### src/rtl/cpu_pkg.sv
// Shared datapath definitions.
//   cond_e : the 16 ARM condition-field encodings (instruction bits [31:28])
//   *_IDX  : bit positions of N, Z, C and V inside a 4-bit {N,Z,C,V} flag word
package cpu_pkg;

   typedef enum logic [3:0] {
      COND_EQ = 4'b0000,
      COND_NE = 4'b0001,
      COND_CS = 4'b0010,
      COND_CC = 4'b0011,
      COND_MI = 4'b0100,
      COND_PL = 4'b0101,
      COND_VS = 4'b0110,
      COND_VC = 4'b0111,
      COND_HI = 4'b1000,
      COND_LS = 4'b1001,
      COND_GE = 4'b1010,
      COND_LT = 4'b1011,
      COND_GT = 4'b1100,
      COND_LE = 4'b1101,
      COND_AL = 4'b1110,
      COND_NV = 4'b1111
   } cond_e;

   localparam int N_IDX = 3;
   localparam int Z_IDX = 2;
   localparam int C_IDX = 1;
   localparam int V_IDX = 0;

endpackage

### src/rtl/cond_check.sv
// Combinational condition evaluator: tests a 4-bit condition field against
// a {N,Z,C,V} flag word. Kept separate so branch-predict or hazard logic can
// reuse it.
//   cond    in  4  condition field
//   flags   in  4  {N,Z,C,V}
//   cond_ex out 1  condition passed
module cond_check
   import cpu_pkg::*;
(
   input  logic [3:0] cond,
   input  logic [3:0] flags,
   output logic       cond_ex
);

   logic n, z, c, v;

   assign n = flags[N_IDX];
   assign z = flags[Z_IDX];
   assign c = flags[C_IDX];
   assign v = flags[V_IDX];

   always_comb begin
      cond_ex = 1'b1;
      case (cond_e'(cond))
         COND_EQ: cond_ex = z;
         COND_NE: cond_ex = ~z;
         COND_CS: cond_ex = c;
         COND_CC: cond_ex = ~c;
         COND_MI: cond_ex = n;
         COND_PL: cond_ex = ~n;
         COND_VS: cond_ex = v;
         COND_VC: cond_ex = ~v;
         COND_HI: cond_ex = c & ~z;
         COND_LS: cond_ex = ~c | z;
         COND_GE: cond_ex = (n == v);
         COND_LT: cond_ex = (n != v);
         COND_GT: cond_ex = ~z & (n == v);
         COND_LE: cond_ex = z | (n != v);
         COND_AL: cond_ex = 1'b1;
         // 1111 is executed unconditionally rather than as "never".
         COND_NV: cond_ex = 1'b1;
         default: cond_ex = 1'b1;
      endcase
   end

endmodule

### src/rtl/cond_unit.sv
// Condition unit downstream of the ALU. Holds the NZCV flag register,
// evaluates the condition field against the stored flags, gates the
// decoder's write strobes and counts executed/skipped instructions.
//   clk, reset            clock, synchronous active-high reset
//   InstrValid            instruction is real; gates all state updates
//   Cond, ALUFlags, FlagW condition field, ALU {N,Z,C,V}, flag-write enables
//   PCS, RegW, MemW       ungated write strobes from the decoder
//   NoWrite               compare-type instruction, suppress register write
//   CntClear              synchronous clear of both counters
//   PCSrc, RegWrite,
//   MemWrite              gated strobes
//   CondEx                condition passed
//   Flags                 registered {N,Z,C,V}
//   ExecCount, SkipCount  executed / skipped instruction counters
module cond_unit
   import cpu_pkg::*;
#(
   parameter int CNT_W = 32
) (
   input  logic             clk,
   input  logic             reset,
   input  logic             InstrValid,
   input  logic [3:0]       Cond,
   input  logic [3:0]       ALUFlags,
   input  logic [1:0]       FlagW,
   input  logic             PCS,
   input  logic             RegW,
   input  logic             MemW,
   input  logic             NoWrite,
   input  logic             CntClear,
   output logic             PCSrc,
   output logic             RegWrite,
   output logic             MemWrite,
   output logic             CondEx,
   output logic [3:0]       Flags,
   output logic [CNT_W-1:0] ExecCount,
   output logic [CNT_W-1:0] SkipCount
);

   logic commit;

   // Evaluated against the registered flags, so a flag-setting conditional
   // instruction sees the flags left by its predecessor.
   cond_check u_cond_check (
      .cond    (Cond),
      .flags   (Flags),
      .cond_ex (CondEx)
   );

   assign commit   = CondEx & InstrValid;
   assign PCSrc    = PCS & commit;
   assign RegWrite = RegW & ~NoWrite & commit;
   assign MemWrite = MemW & commit;

   always_ff @(posedge clk) begin
      if (reset) begin
         Flags <= 4'b0000;
      end else if (commit) begin
         if (FlagW[1]) begin
            Flags[N_IDX] <= ALUFlags[N_IDX];
            Flags[Z_IDX] <= ALUFlags[Z_IDX];
         end
         if (FlagW[0]) begin
            Flags[C_IDX] <= ALUFlags[C_IDX];
            Flags[V_IDX] <= ALUFlags[V_IDX];
         end
      end
   end

   // Clear beats increment: the instruction in the clearing cycle is dropped.
   always_ff @(posedge clk) begin
      if (reset || CntClear) begin
         ExecCount <= '0;
         SkipCount <= '0;
      end else if (InstrValid) begin
         if (CondEx) ExecCount <= ExecCount + CNT_W'(1);
         else        SkipCount <= SkipCount + CNT_W'(1);
      end
   end

endmodule

### config.mk
export PLATFORM = ihp-sg13g2
export DESIGN_NAME = cond_unit
export DESIGN_NICKNAME = d
export VERILOG_FILES = /design/src/rtl/cpu_pkg.sv /design/src/rtl/cond_check.sv /design/src/rtl/cond_unit.sv
export SDC_FILE = /design/constraint.sdc
export NUM_CORES = 1
export LEC_CHECK = 0
export BUFFER_PORTS_ARGS = -buffer_cell sg13g2_buf_2
export CORE_ASPECT_RATIO = 1.5
export CORE_MARGIN = 20
export CORE_UTILIZATION = 45
export CTS_CLUSTER_SIZE = 4
export DETAILED_ROUTE_END_ITERATION = 10
export GPL_ROUTABILITY_DRIVEN = 0
export PLACE_DENSITY = 0.69
export SKIP_CTS_REPAIR_TIMING = 1
export SLEW_MARGIN = 20
export SYNTH_ARGS = -nofsm -noshare
export SYNTH_HDL_FRONTEND = slang
export SYNTH_HIERARCHICAL = 1
export SYNTH_SLANG_ARGS = --single-unit
### constraint.sdc
create_clock -name clk -period 2.5 [get_ports clk]
set_clock_uncertainty 0.05 [all_clocks]
set_input_delay 0.5 -clock clk [delete_from_list [all_inputs] [get_ports clk]]
set_output_delay 0.5 -clock clk [all_outputs]
set_load 0.03 [all_outputs]
==> results.md, run 1 <==
* PwrDens at about 340 nW/um^2
* Global-route wire length before repair at slightly below 20 mm
* Post-synth top area cell: dfrbpq_1
* Min-delay worst type: reg2reg
* Capturing element type of the critical path: output port
* Share of cells above drive strength 1 at about a fifth
* Row count at 37
* Vias in the first global route at about 2.9k
* Setup TNS at 0 ns
* Cells after Synth at approximately 370
* Setup violations, final at 0
* Area of the die at approximately 25000 um^2
* Hold path start: ExecCount[16]$_SDFFE_PP0P_
* 1st-iter DRT viols at 160
* Sink Count at roughly 70
* Logic pwr share at 2.9%
* Vias/cell at 5.19
* Wire length per cell at 22.1 um
* Period utilization at roughly 87%
* Clock share of power at approximately 47%
* Main area contributors after synthesis: dfrbpq_1, xor2_1, nor2_1
* Seq/Total Area, Yosys at 52.4%
* Area of the multi-input gates at ~2900 um^2
* Worst reg2reg path startpoint: Flags[3]$_SDFFE_PP0P_
* Antenna Diode Count at 0
* P&R area growth vs syn at 34.0%
* DP HPWL at just under 10 mm
* I/O Buffers at 89
* Synth cell count leaders: dfrbpq_1, nor2_1, xor2_1
* FF+latch area at around 3300 um^2
* Num tapcells at 0
* RSZ-0062 raised after global routing: no
* Die W at ~140 um
* CTS tree: done
* Grt ovf at 0
* Fill cells at 708
* Peak supply drop at approximately 3100 uV
* Starting Density at between 40% and 50%
* Worst Tran Pin Value at ~0.45 ns
* Worst setup margin at 0.324 ns
* Placed inst area at 7700 um^2
* Sequential power share at a little over 50%
* P_leak at 356 nW
* Nets at about 570
* Clock Latency Late Sink at around 0.30 ns
* Sw frac at between 10% and 20%
* Slew Viols, Final at 0
* DR vias at about 2.9k
* Ports at 90
* Worst EP required at about 2 ns
* CP Launch Type: primary input
* Max_slew headroom at 82.2%
* Core area at approximately 13000 um^2
* Setup WS pre-CTS at 0.0949 ns
* Post-Layout Inst Area at 8520 um^2
* Htree depth at 4
* Final hold slack at around 0.27 ns
* Area share of the largest cell type after synthesis at 52.4%
* Distinct cells, synth at 28
* Max-fanout violation count at 1
* Arrival time at the worst endpoint at roughly 1.6 ns
* Fin crit period at 2.18 ns
* Pin count of the biggest net entering global routing at 17
* Worst Setup Path Type: in2out
* Violated checks: fanout limit
* P_int at about 0.0025 W
* Status: complete, but fails checks
* Die height at between 150 and 200 um
* CP max FO at 4
* Clock transition at path regs at ~0.03 ns
* DR DRC count at 0
* Total CTS buffers at 17
* Max Cap Viol at 0
* Final Hold Violating Endpoints at 0
* Initial antenna violation count at 0
* Syn avg cell area at roughly 17 um^2
* Most frequent cell after synthesis: dfrbpq_1
* Max Freq at ~460 MHz
* Tot GR Track Use at ~7.0%
* Syn Std Cell Area at 6360 um^2
* Final wirelength at ~12 mm
* Post-synth top flop: dfrbpq_1
* Crit path from: Cond[1]
* Psw at 0.000450 W
* Max clock buf depth at 2
* Root buf cell: buf_8
* Total iterations of the first detailed-routing run at 4
* Syn. warnings at 4
* Seq cells post-synth at 68
* ANT nets after route at 0
placed cells by master, fill, tap and decap left out, drive strengths merged, types with 14 or more instances in the layout:
master | netlist | final
nand3 | 30 | 30
nor2 | 66 | 66
xnor2 | 18 | 18
and2 | 14 | 14
nand4 | 24 | 24
inv | 7 | 19
buf | 13 | 126
nand2 | 25 | 25
dfrbpq | 68 | 68
tiehi | 1 | 68
xor2 | 43 | 43
stage by stage:
| stage | std cells | utilization [%] | total power, W |
|---|---|---|---|
| 3_3_place_gp | 531 | 57.1 | 0.00158 |
| 4_1_cts | 560 | 63.1 | 0.00296 |
| 2_1_floorplan | 435 | - | 0.00155 |
| 3_5_place_dp | 531 | 57.1 | 0.00158 |
| 5_1_grt | 560 | 63.1 | 0.00301 |
| 6_report | 560 | 63.1 | 0.00293 |
cell families after synthesis:
kind of cell / synth area share, %
other: 0.114
buffers and inverters: 2.11
and+or+nand+nor: 28.2
xor gates and xnor gates: 13.9
AOI/OAI and AO/OA: 2.45
DFF: 52.4
muxes: 0.856
flip-flops by register name, indices dropped and copies added (netlist names):
name       count
SkipCount     32
ExecCount     32
Flags          4
layer usage:
metal	wire, um	share of wire [%]	track usage [%]
Metal5	0	0	0
Metal4	211	1.7	0
Metal3	4650	38	8.81
Metal2	7500	61	20.9
power groups by stage:
| stage | Combinational (W) | Sequential (W) | Clock, W |
|---|---|---|---|
| finish | 0.0000862 | 0.00148 | 0.00136 |
| global route | 0.0000958 | 0.00148 | 0.00143 |
| CTS | 0.0000854 | 0.00148 | 0.00139 |
| detailed placement | 0.0000852 | 0.00150 | 0 |
| global placement | 0.0000836 | 0.00150 | 0 |
| floorplan | 0.0000488 | 0.00150 | 0 |
worst max-delay path, stage by stage:
cell	delay (ns)
buf_2	0.08
mux2_1	0.17
xnor2_1	0.10
a22oi_1	0.08
and4_1	0.22
buf_1	0.12
and2_1	0.13
and2_1	0.10
buf_2	0.11
layout make-up:
| type | instances | area share, % |
|---|---|---|
| clock buffer | 17 | 8.80 |
| timing repair buffer | 109 | 11.2 |
| inverter | 7 | 0.447 |
| clock inverter | 12 | 0.767 |
| sequential | 68 | 39.1 |
| multi-input combinational | 279 | 33.9 |
| tie | 68 | 5.79 |
final timing paths:
kind / slack, ns / cells after the start / to
worst max-delay path: 0.32 / 9 / PCSrc
worst max register to register: 0.41 / 10 / ExecCount[31]$_SDFFE_PP0P_
worst min-delay path: 0.27 / 2 / ExecCount[16]$_SDFFE_PP0P_
worst min register to register: 0.27 / 2 / ExecCount[16]$_SDFFE_PP0P_
Power figures use the tool's default switching activity.
==> inputs of run 2 (changes only) <==
- MAX_ROUTING_LAYER: unset -> Metal4
- SLEW_MARGIN: 20 -> 25
==> run 2 against run 1 <==
Effect of this change:
- the flow still finishes with violations (fanout limit)
- sequential power about the same
- register-to-register slack is essentially flat
- maximum frequency is 0.13% higher
- flip-flop and latch count is the same
- core utilization stayed put
- count of clock-buffer cells in the layout unchanged
- global-route usage up 2.8 points
- hold slack gained 0.0023 ns
- first-iteration DRC count fell by 3.1%
- routed wire length shrank 0.11%
- setup slack improved by 0.0028 ns
- largest power group unchanged
==> results.md, run 2 (synthesis results as in run 1) <==
* Final Hold Violating Endpoints at 0 (unchanged)
* Worst Setup Path Type: in2out (unchanged)
* Grt Metal2 use at 20.8% (was 20.9%)
* Initial antenna violation count at 0 (unchanged)
* Share of cells above drive strength 1 at 19.8% (unchanged)
* Peak supply drop at 3140 uV (about the same)
* Htree depth at 4 (unchanged)
* Max_slew headroom at 82.0% (was 82.2%)
* Vias in the first global route at 2952 (was 2924)
* Min-delay worst type: reg2reg (unchanged)
* Num tapcells at 0 (unchanged)
* Setup violations, final at 0 (unchanged)
* Max Freq at 460 MHz (about the same)
* Clock transition at path regs at 0.03 ns (about the same)
* R2R depth at 10 (unchanged)
* Fin crit period at 2.17 ns (was 2.18 ns)
* Capturing element type of the critical path: output port (unchanged)
* Layout Cells excl Fill at 560 (unchanged)
* Max clock buf depth at 2 (unchanged)
* Max-fanout violation count at 1 (unchanged)
* RSZ-0062 raised after global routing: no (unchanged)
* GR peak layer: Metal2 (unchanged)
* Root buf cell: buf_8 (unchanged)
* PwrDens at 344 nW/um^2 (about the same)
* Antenna Diode Count at 0 (unchanged)
* CP peak stage delay at 0.22 ns (about the same)
* Metal3 Use GR at 8.84% (was 8.81%)
* Die W at 137 um (unchanged)
* CP delay by family, top: simple AND/OR/NAND/NOR gates (unchanged)
* Grt ovf at 0 (unchanged)
* Clock Latency Late Sink at 0.30 ns (about the same)
* ANT nets after route at 0 (unchanged)
* P&R area growth vs syn at 34.0% (unchanged)
* Ports at 90 (unchanged)
* Slowest-stage cell, CP: and4_1 (unchanged)
* Fill cells at 708 (unchanged)
* Most frequent cells in the layout: buf_2, dfrbpq_1, tiehi (unchanged)
* Wire length per cell at 22.0 um (was 22.1 um)
* I/O Buffers at 89 (unchanged)
* Die height at 186 um (unchanged)
* WHS Path Cells at 2 (unchanged)
* Violated checks: fanout limit (unchanged)
* P_leak at 356 nW (unchanged)
* Most common cell after layout, fill and taps aside: buf_2 (unchanged)
* CP Buf/Inv Count at 3 (unchanged)
* Critical path depth at 9 (unchanged)
* Tot GR Track Use at 9.76% (was 6.98%)
* DR DRC count at 0 (unchanged)
* Setup TNS at 0 ns (unchanged)
* Final wirelength at 12.3 mm (was 12.4 mm)
* Global-route wire length before repair at 19.4 mm (about the same)
* Slew Viols, Final at 0 (unchanged)
* Area of the die at 25400 um^2 (unchanged)
* DR vias at 2921 (was 2907)
* Total iterations of the first detailed-routing run at 4 (unchanged)
* Final hold slack at 0.270 ns (was 0.267 ns)
* DP HPWL at 9.92 mm (unchanged)
* Core area at 13500 um^2 (unchanged)
* Top Registers: ExecCount x32, SkipCount x32, Flags x4 (unchanged)
* Design Power at 0.00293 W (about the same)
* Worst EP required at 1.95 ns (about the same)
* Metal4 usage at 0% (unchanged)
* Period utilization at 86.9% (was 87.0%)
* 1st-iter DRT viols at 155 (was 160)
* CTS tree: done (unchanged)
* CP Launch Type: primary input (unchanged)
* Worst Tran Pin Value at 0.451 ns (was 0.446 ns)
* CP max FO at 4 (unchanged)
* Row count at 37 (unchanged)
* Placed Cells at 531 (unchanged)
* Status: complete, but fails checks (unchanged)
* Sink Count at 68 (unchanged)
* Max Cap Viol at 0 (unchanged)
* CP Cell Sequence: buf_2 -> mux2_1 -> xnor2_1 -> a22oi_1 -> and4_1 -> buf_1 -> and2_1 -> and2_1 -> buf_2 (unchanged)
* Total CTS buffers at 17 (unchanged)
* Nets at 568 (unchanged)
* Vias/cell at 5.22 (was 5.19)
* Starting Density at 47.1% (unchanged)
* Arrival time at the worst endpoint at 1.62 ns (was 1.63 ns)
* Pin count of the biggest net entering global routing at 17 (unchanged)
-- run 2: cell counts in the layout (fill, tap and decap cells not counted) --
Identical to the previous run, type by type.
-- run 2: final timing paths --
kind,from,end,slack [ns]
setup / recovery,Cond[1],PCSrc,0.33
setup reg to reg,Flags[3]$_SDFFE_PP0P_,ExecCount[31]$_SDFFE_PP0P_,0.42
hold reg to reg,ExecCount[16]$_SDFFE_PP0P_,ExecCount[16]$_SDFFE_PP0P_,0.27
hold / removal,ExecCount[16]$_SDFFE_PP0P_,ExecCount[16]$_SDFFE_PP0P_,0.27
-- run 2: area by class of cell --
type / instances / area (um^2) / area share [%]
clock buffers: 17 / 749 / 8.80
clock inverters: 12 / 65.3 / 0.767
repair buffers: 109 / 954 / 11.2
flip-flops and latches: 68 / 3330 / 39.1
inverters: 7 / 38.1 / 0.447
tie cells: 68 / 494 / 5.79
multi-input cells: 279 / 2890 / 33.9
-- run 2: per-stage QoR --
stage | setup slack (ns) | utilization (%) | cell area (um^2)
finish | 0.327 | 63.1 | 8520
global route | 0.208 | 63.1 | 8520
CTS | 0.306 | 63.1 | 8520
detailed placement | 0.0949 | 57.1 | 7700
global placement | 0.156 | 57.1 | 7700
floorplan | 0.301 | - | 6850
-- run 2: metal layers --
| layer | routed length (um) | part of all wire [%] |
|---|---|---|
| Metal2 | 7470 | 60 |
| Metal5 | 0 | 0 |
| Metal3 | 4650 | 38 |
| Metal4 | 226 | 1.8 |
-- run 2: worst min-delay path, cell delays in order (launching register included) --
cell	delay [ns]
dfrbpq_1	0.19
nand3_1	0.05
o21ai_1	0.04
-- run 2: where the power goes --
part           total [W]  switching [W]  internal [W]
clock network    0.00136       0.000392      0.000971
logic          0.0000860      0.0000551     0.0000309
registers        0.00148     0.00000341       0.00148
total            0.00293       0.000451       0.00248
==> inputs of run 3 (changes only) <==
- CORE_UTILIZATION: 45 -> 54
- PLACE_DENSITY: 0.69 -> 0.81
==> run 3 against run 2 <==
Effect of this change:
- the run still ends with fanout limit unresolved
- critical path depth decreased by 2
- count of clock-buffer cells in the layout unchanged
- final area decreased by 4.5%
- sequential power about the same
- combinational power decreased by 0.8%
- maximum frequency decreased by 2.6%
- die area decreased by 13%
- critical path type is now reg2out
==> results.md, run 3 (synthesis results as in run 1) <==
* DP HPWL at 9.88 mm (was 9.92 mm)
* Worst EP required at 1.95 ns (about the same)
* Wire length per cell at 22.1 um (was 22.0 um)
* Ports at 90 (unchanged)
* DR top layer: Metal4 (unchanged)
* Die height at 173 um (was 186 um)
* Peak supply drop at 5800 uV (was 3140 uV)
* Metal3 wire length at 4.61 mm (was 4.65 mm)
* Num tapcells at 0 (unchanged)
* Grt ovf at 0 (unchanged)
* Slew Viols, Final at 0 (unchanged)
* I/O Buffers at 89 (unchanged)
* PwrDens at 291 nW/um^2 (was 344 nW/um^2)
* Setup TNS at 0 ns (unchanged)
* Max clock buf depth at 2 (unchanged)
* Top Registers: ExecCount x32, SkipCount x32, Flags x4 (unchanged)
* Share of cells above drive strength 1 at 20.0% (was 19.8%)
* Final Hold Violating Endpoints at 0 (unchanged)
* Total CTS buffers at 17 (unchanged)
* Tot GR Track Use at 10.8% (was 9.76%)
* Vias in the first global route at 2948 (was 2952)
* Min-delay worst type: in2reg (was reg2reg)
* Vias/cell at 5.32 (was 5.22)
* Max Freq at 448 MHz (was 460 MHz)
* Pin count of the biggest net entering global routing at 17 (unchanged)
* Capturing element type of the critical path: output port (unchanged)
* Final wirelength at 12.3 mm (about the same)
* Clock transition at path regs at 0.03 ns (about the same)
* Violated checks: fanout limit (unchanged)
* Htree depth at 4 (unchanged)
* Setup violations, final at 0 (unchanged)
* Die W at 129 um (was 137 um)
* ANT nets after route at 0 (unchanged)
* Total iterations of the first detailed-routing run at 4 (unchanged)
* R2R depth at 11 (was 10)
* Hold path start: reset (was ExecCount[16]$_SDFFE_PP0P_)
* P&R area growth vs syn at 27.9% (was 34.0%)
* Most common cell after layout, fill and taps aside: buf_2 (unchanged)
* DR vias at 2959 (was 2921)
* Reg-to-Reg End: ExecCount[15]$_SDFFE_PP0P_ (was ExecCount[31]$_SDFFE_PP0P_)
* DR DRC count at 0 (unchanged)
* Initial antenna violation count at 0 (unchanged)
* Status: complete, but fails checks (unchanged)
* Max_slew headroom at 83.7% (was 82.0%)
* WHS Path Cells at 2 (unchanged)
* Worst reg2reg path startpoint: Flags[3]$_SDFFE_PP0P_ (unchanged)
* Global-route wire length before repair at 19.4 mm (about the same)
* Sink Count at 68 (unchanged)
* Root buf cell: buf_4 (was buf_8)
* Wire length on Metal4 at 294 um (was 226 um)
* CTS tree: done (unchanged)
* Layout Cells excl Fill at 556 (was 560)
* CP Launch Type: flop (was primary input)
* Period utilization at 89.3% (was 86.9%)
* Fin crit period at 2.23 ns (was 2.17 ns)
* Max-fanout violation count at 1 (unchanged)
* P_leak at 240 nW (was 356 nW)
* Max Cap Viol at 0 (unchanged)
* Metal2 wire length at 7.37 mm (was 7.47 mm)
* Worst Setup Path Type: reg2out (was in2out)
* Starting Density at 56.0% (was 47.1%)
* CP max FO at 6 (was 4)
* Worst Tran Pin Value at 0.407 ns (was 0.451 ns)
* Row count at 34 (was 37)
* Placed Cells at 527 (was 531)
* Nets at 564 (was 568)
* Antenna Diode Count at 0 (unchanged)
* Crit path from: Flags[3]$_SDFFE_PP0P_ (was Cond[1])
* Arrival time at the worst endpoint at 1.68 ns (was 1.62 ns)
* Most frequent cells in the layout: buf_2, dfrbpq_1, tiehi (unchanged)
* Clock Latency Late Sink at 0.34 ns (was 0.30 ns)
* 1st-iter DRT viols at 192 (was 155)
* R2r setup slk at 0.35 ns (was 0.42 ns)
* Core area at 11400 um^2 (was 13500 um^2)
* Area of the die at 22200 um^2 (was 25400 um^2)
* Worst Hold Path EP: Flags[2]$_SDFFE_PP0P_ (was ExecCount[16]$_SDFFE_PP0P_)
* RSZ-0062 raised after global routing: no (unchanged)
-- run 3: cell count changes in the layout (fill, tap and decap cells not counted) --
| cell | before | now |
|---|---|---|
| buf_4 | 0 | 1 |
| buf_16 | 16 | 0 |
| buf_1 | 19 | 15 |
| buf_8 | 1 | 16 |
-- run 3: how the worst max path moves through the flow --
stage	to	slack [ns]	cells past startpoint
6_report	MemWrite	0.27	7
5_1_grt	ExecCount[15]$_SDFFE_PP0P_	0.15	11
4_1_cts	MemWrite	0.27	7
3_5_place_dp	ExecCount[15]$_SDFFE_PP0P_	0.07	12
3_3_place_gp	ExecCount[15]$_SDFFE_PP0P_	0.14	12
2_1_floorplan	ExecCount[20]$_SDFFE_PP0P_	0.30	10
-- run 3: per-stage QoR --
step                      util (%)  worst slack, ns  instance area [um^2]  hold slack (ns)  total power, W
after floorplan                  -            0.301                  6850            0.321         0.00155
after CTS                     71.6            0.271                  8130            0.257         0.00238
after global routing          71.6            0.149                  8130            0.250         0.00244
final                         71.6            0.268                  8130            0.274         0.00237
after global placement        67.6            0.136                  7670            0.256         0.00158
after detailed placement      67.6           0.0730                  7670            0.269         0.00158
-- run 3: cell type report --
class / count / area (um^2)
fill: 543 / 3220
clock inverter: 12 / 65.3
sequential: 68 / 3330
timing repair buffer: 105 / 925
multi-input combinational: 279 / 2890
clock buffer: 17 / 392
tie: 68 / 494
inverter: 7 / 38.1
-- run 3: power by group --
group	total (W)	internal (W)	switching, W
logic	0.0000853	0.0000297	0.0000556
registers	0.00148	0.00148	0.00000353
clock network	0.000802	0.000496	0.000305
-- run 3: per-layer routing --
metal	GRT usage, %	up-vias
Metal5	-	-
Metal4	0.365	0
Metal3	10.3	58
Metal2	21.9	1303
Metal1	-	1598
-- run 3: worst max-delay path: stages, from the launching register on --
cell      delay [ns]
dfrbpq_1        0.23
xor2_1          0.18
mux2_1          0.14
or3_1           0.09
and4_1          0.25
and2_1          0.19
and2_1          0.14
buf_2           0.13
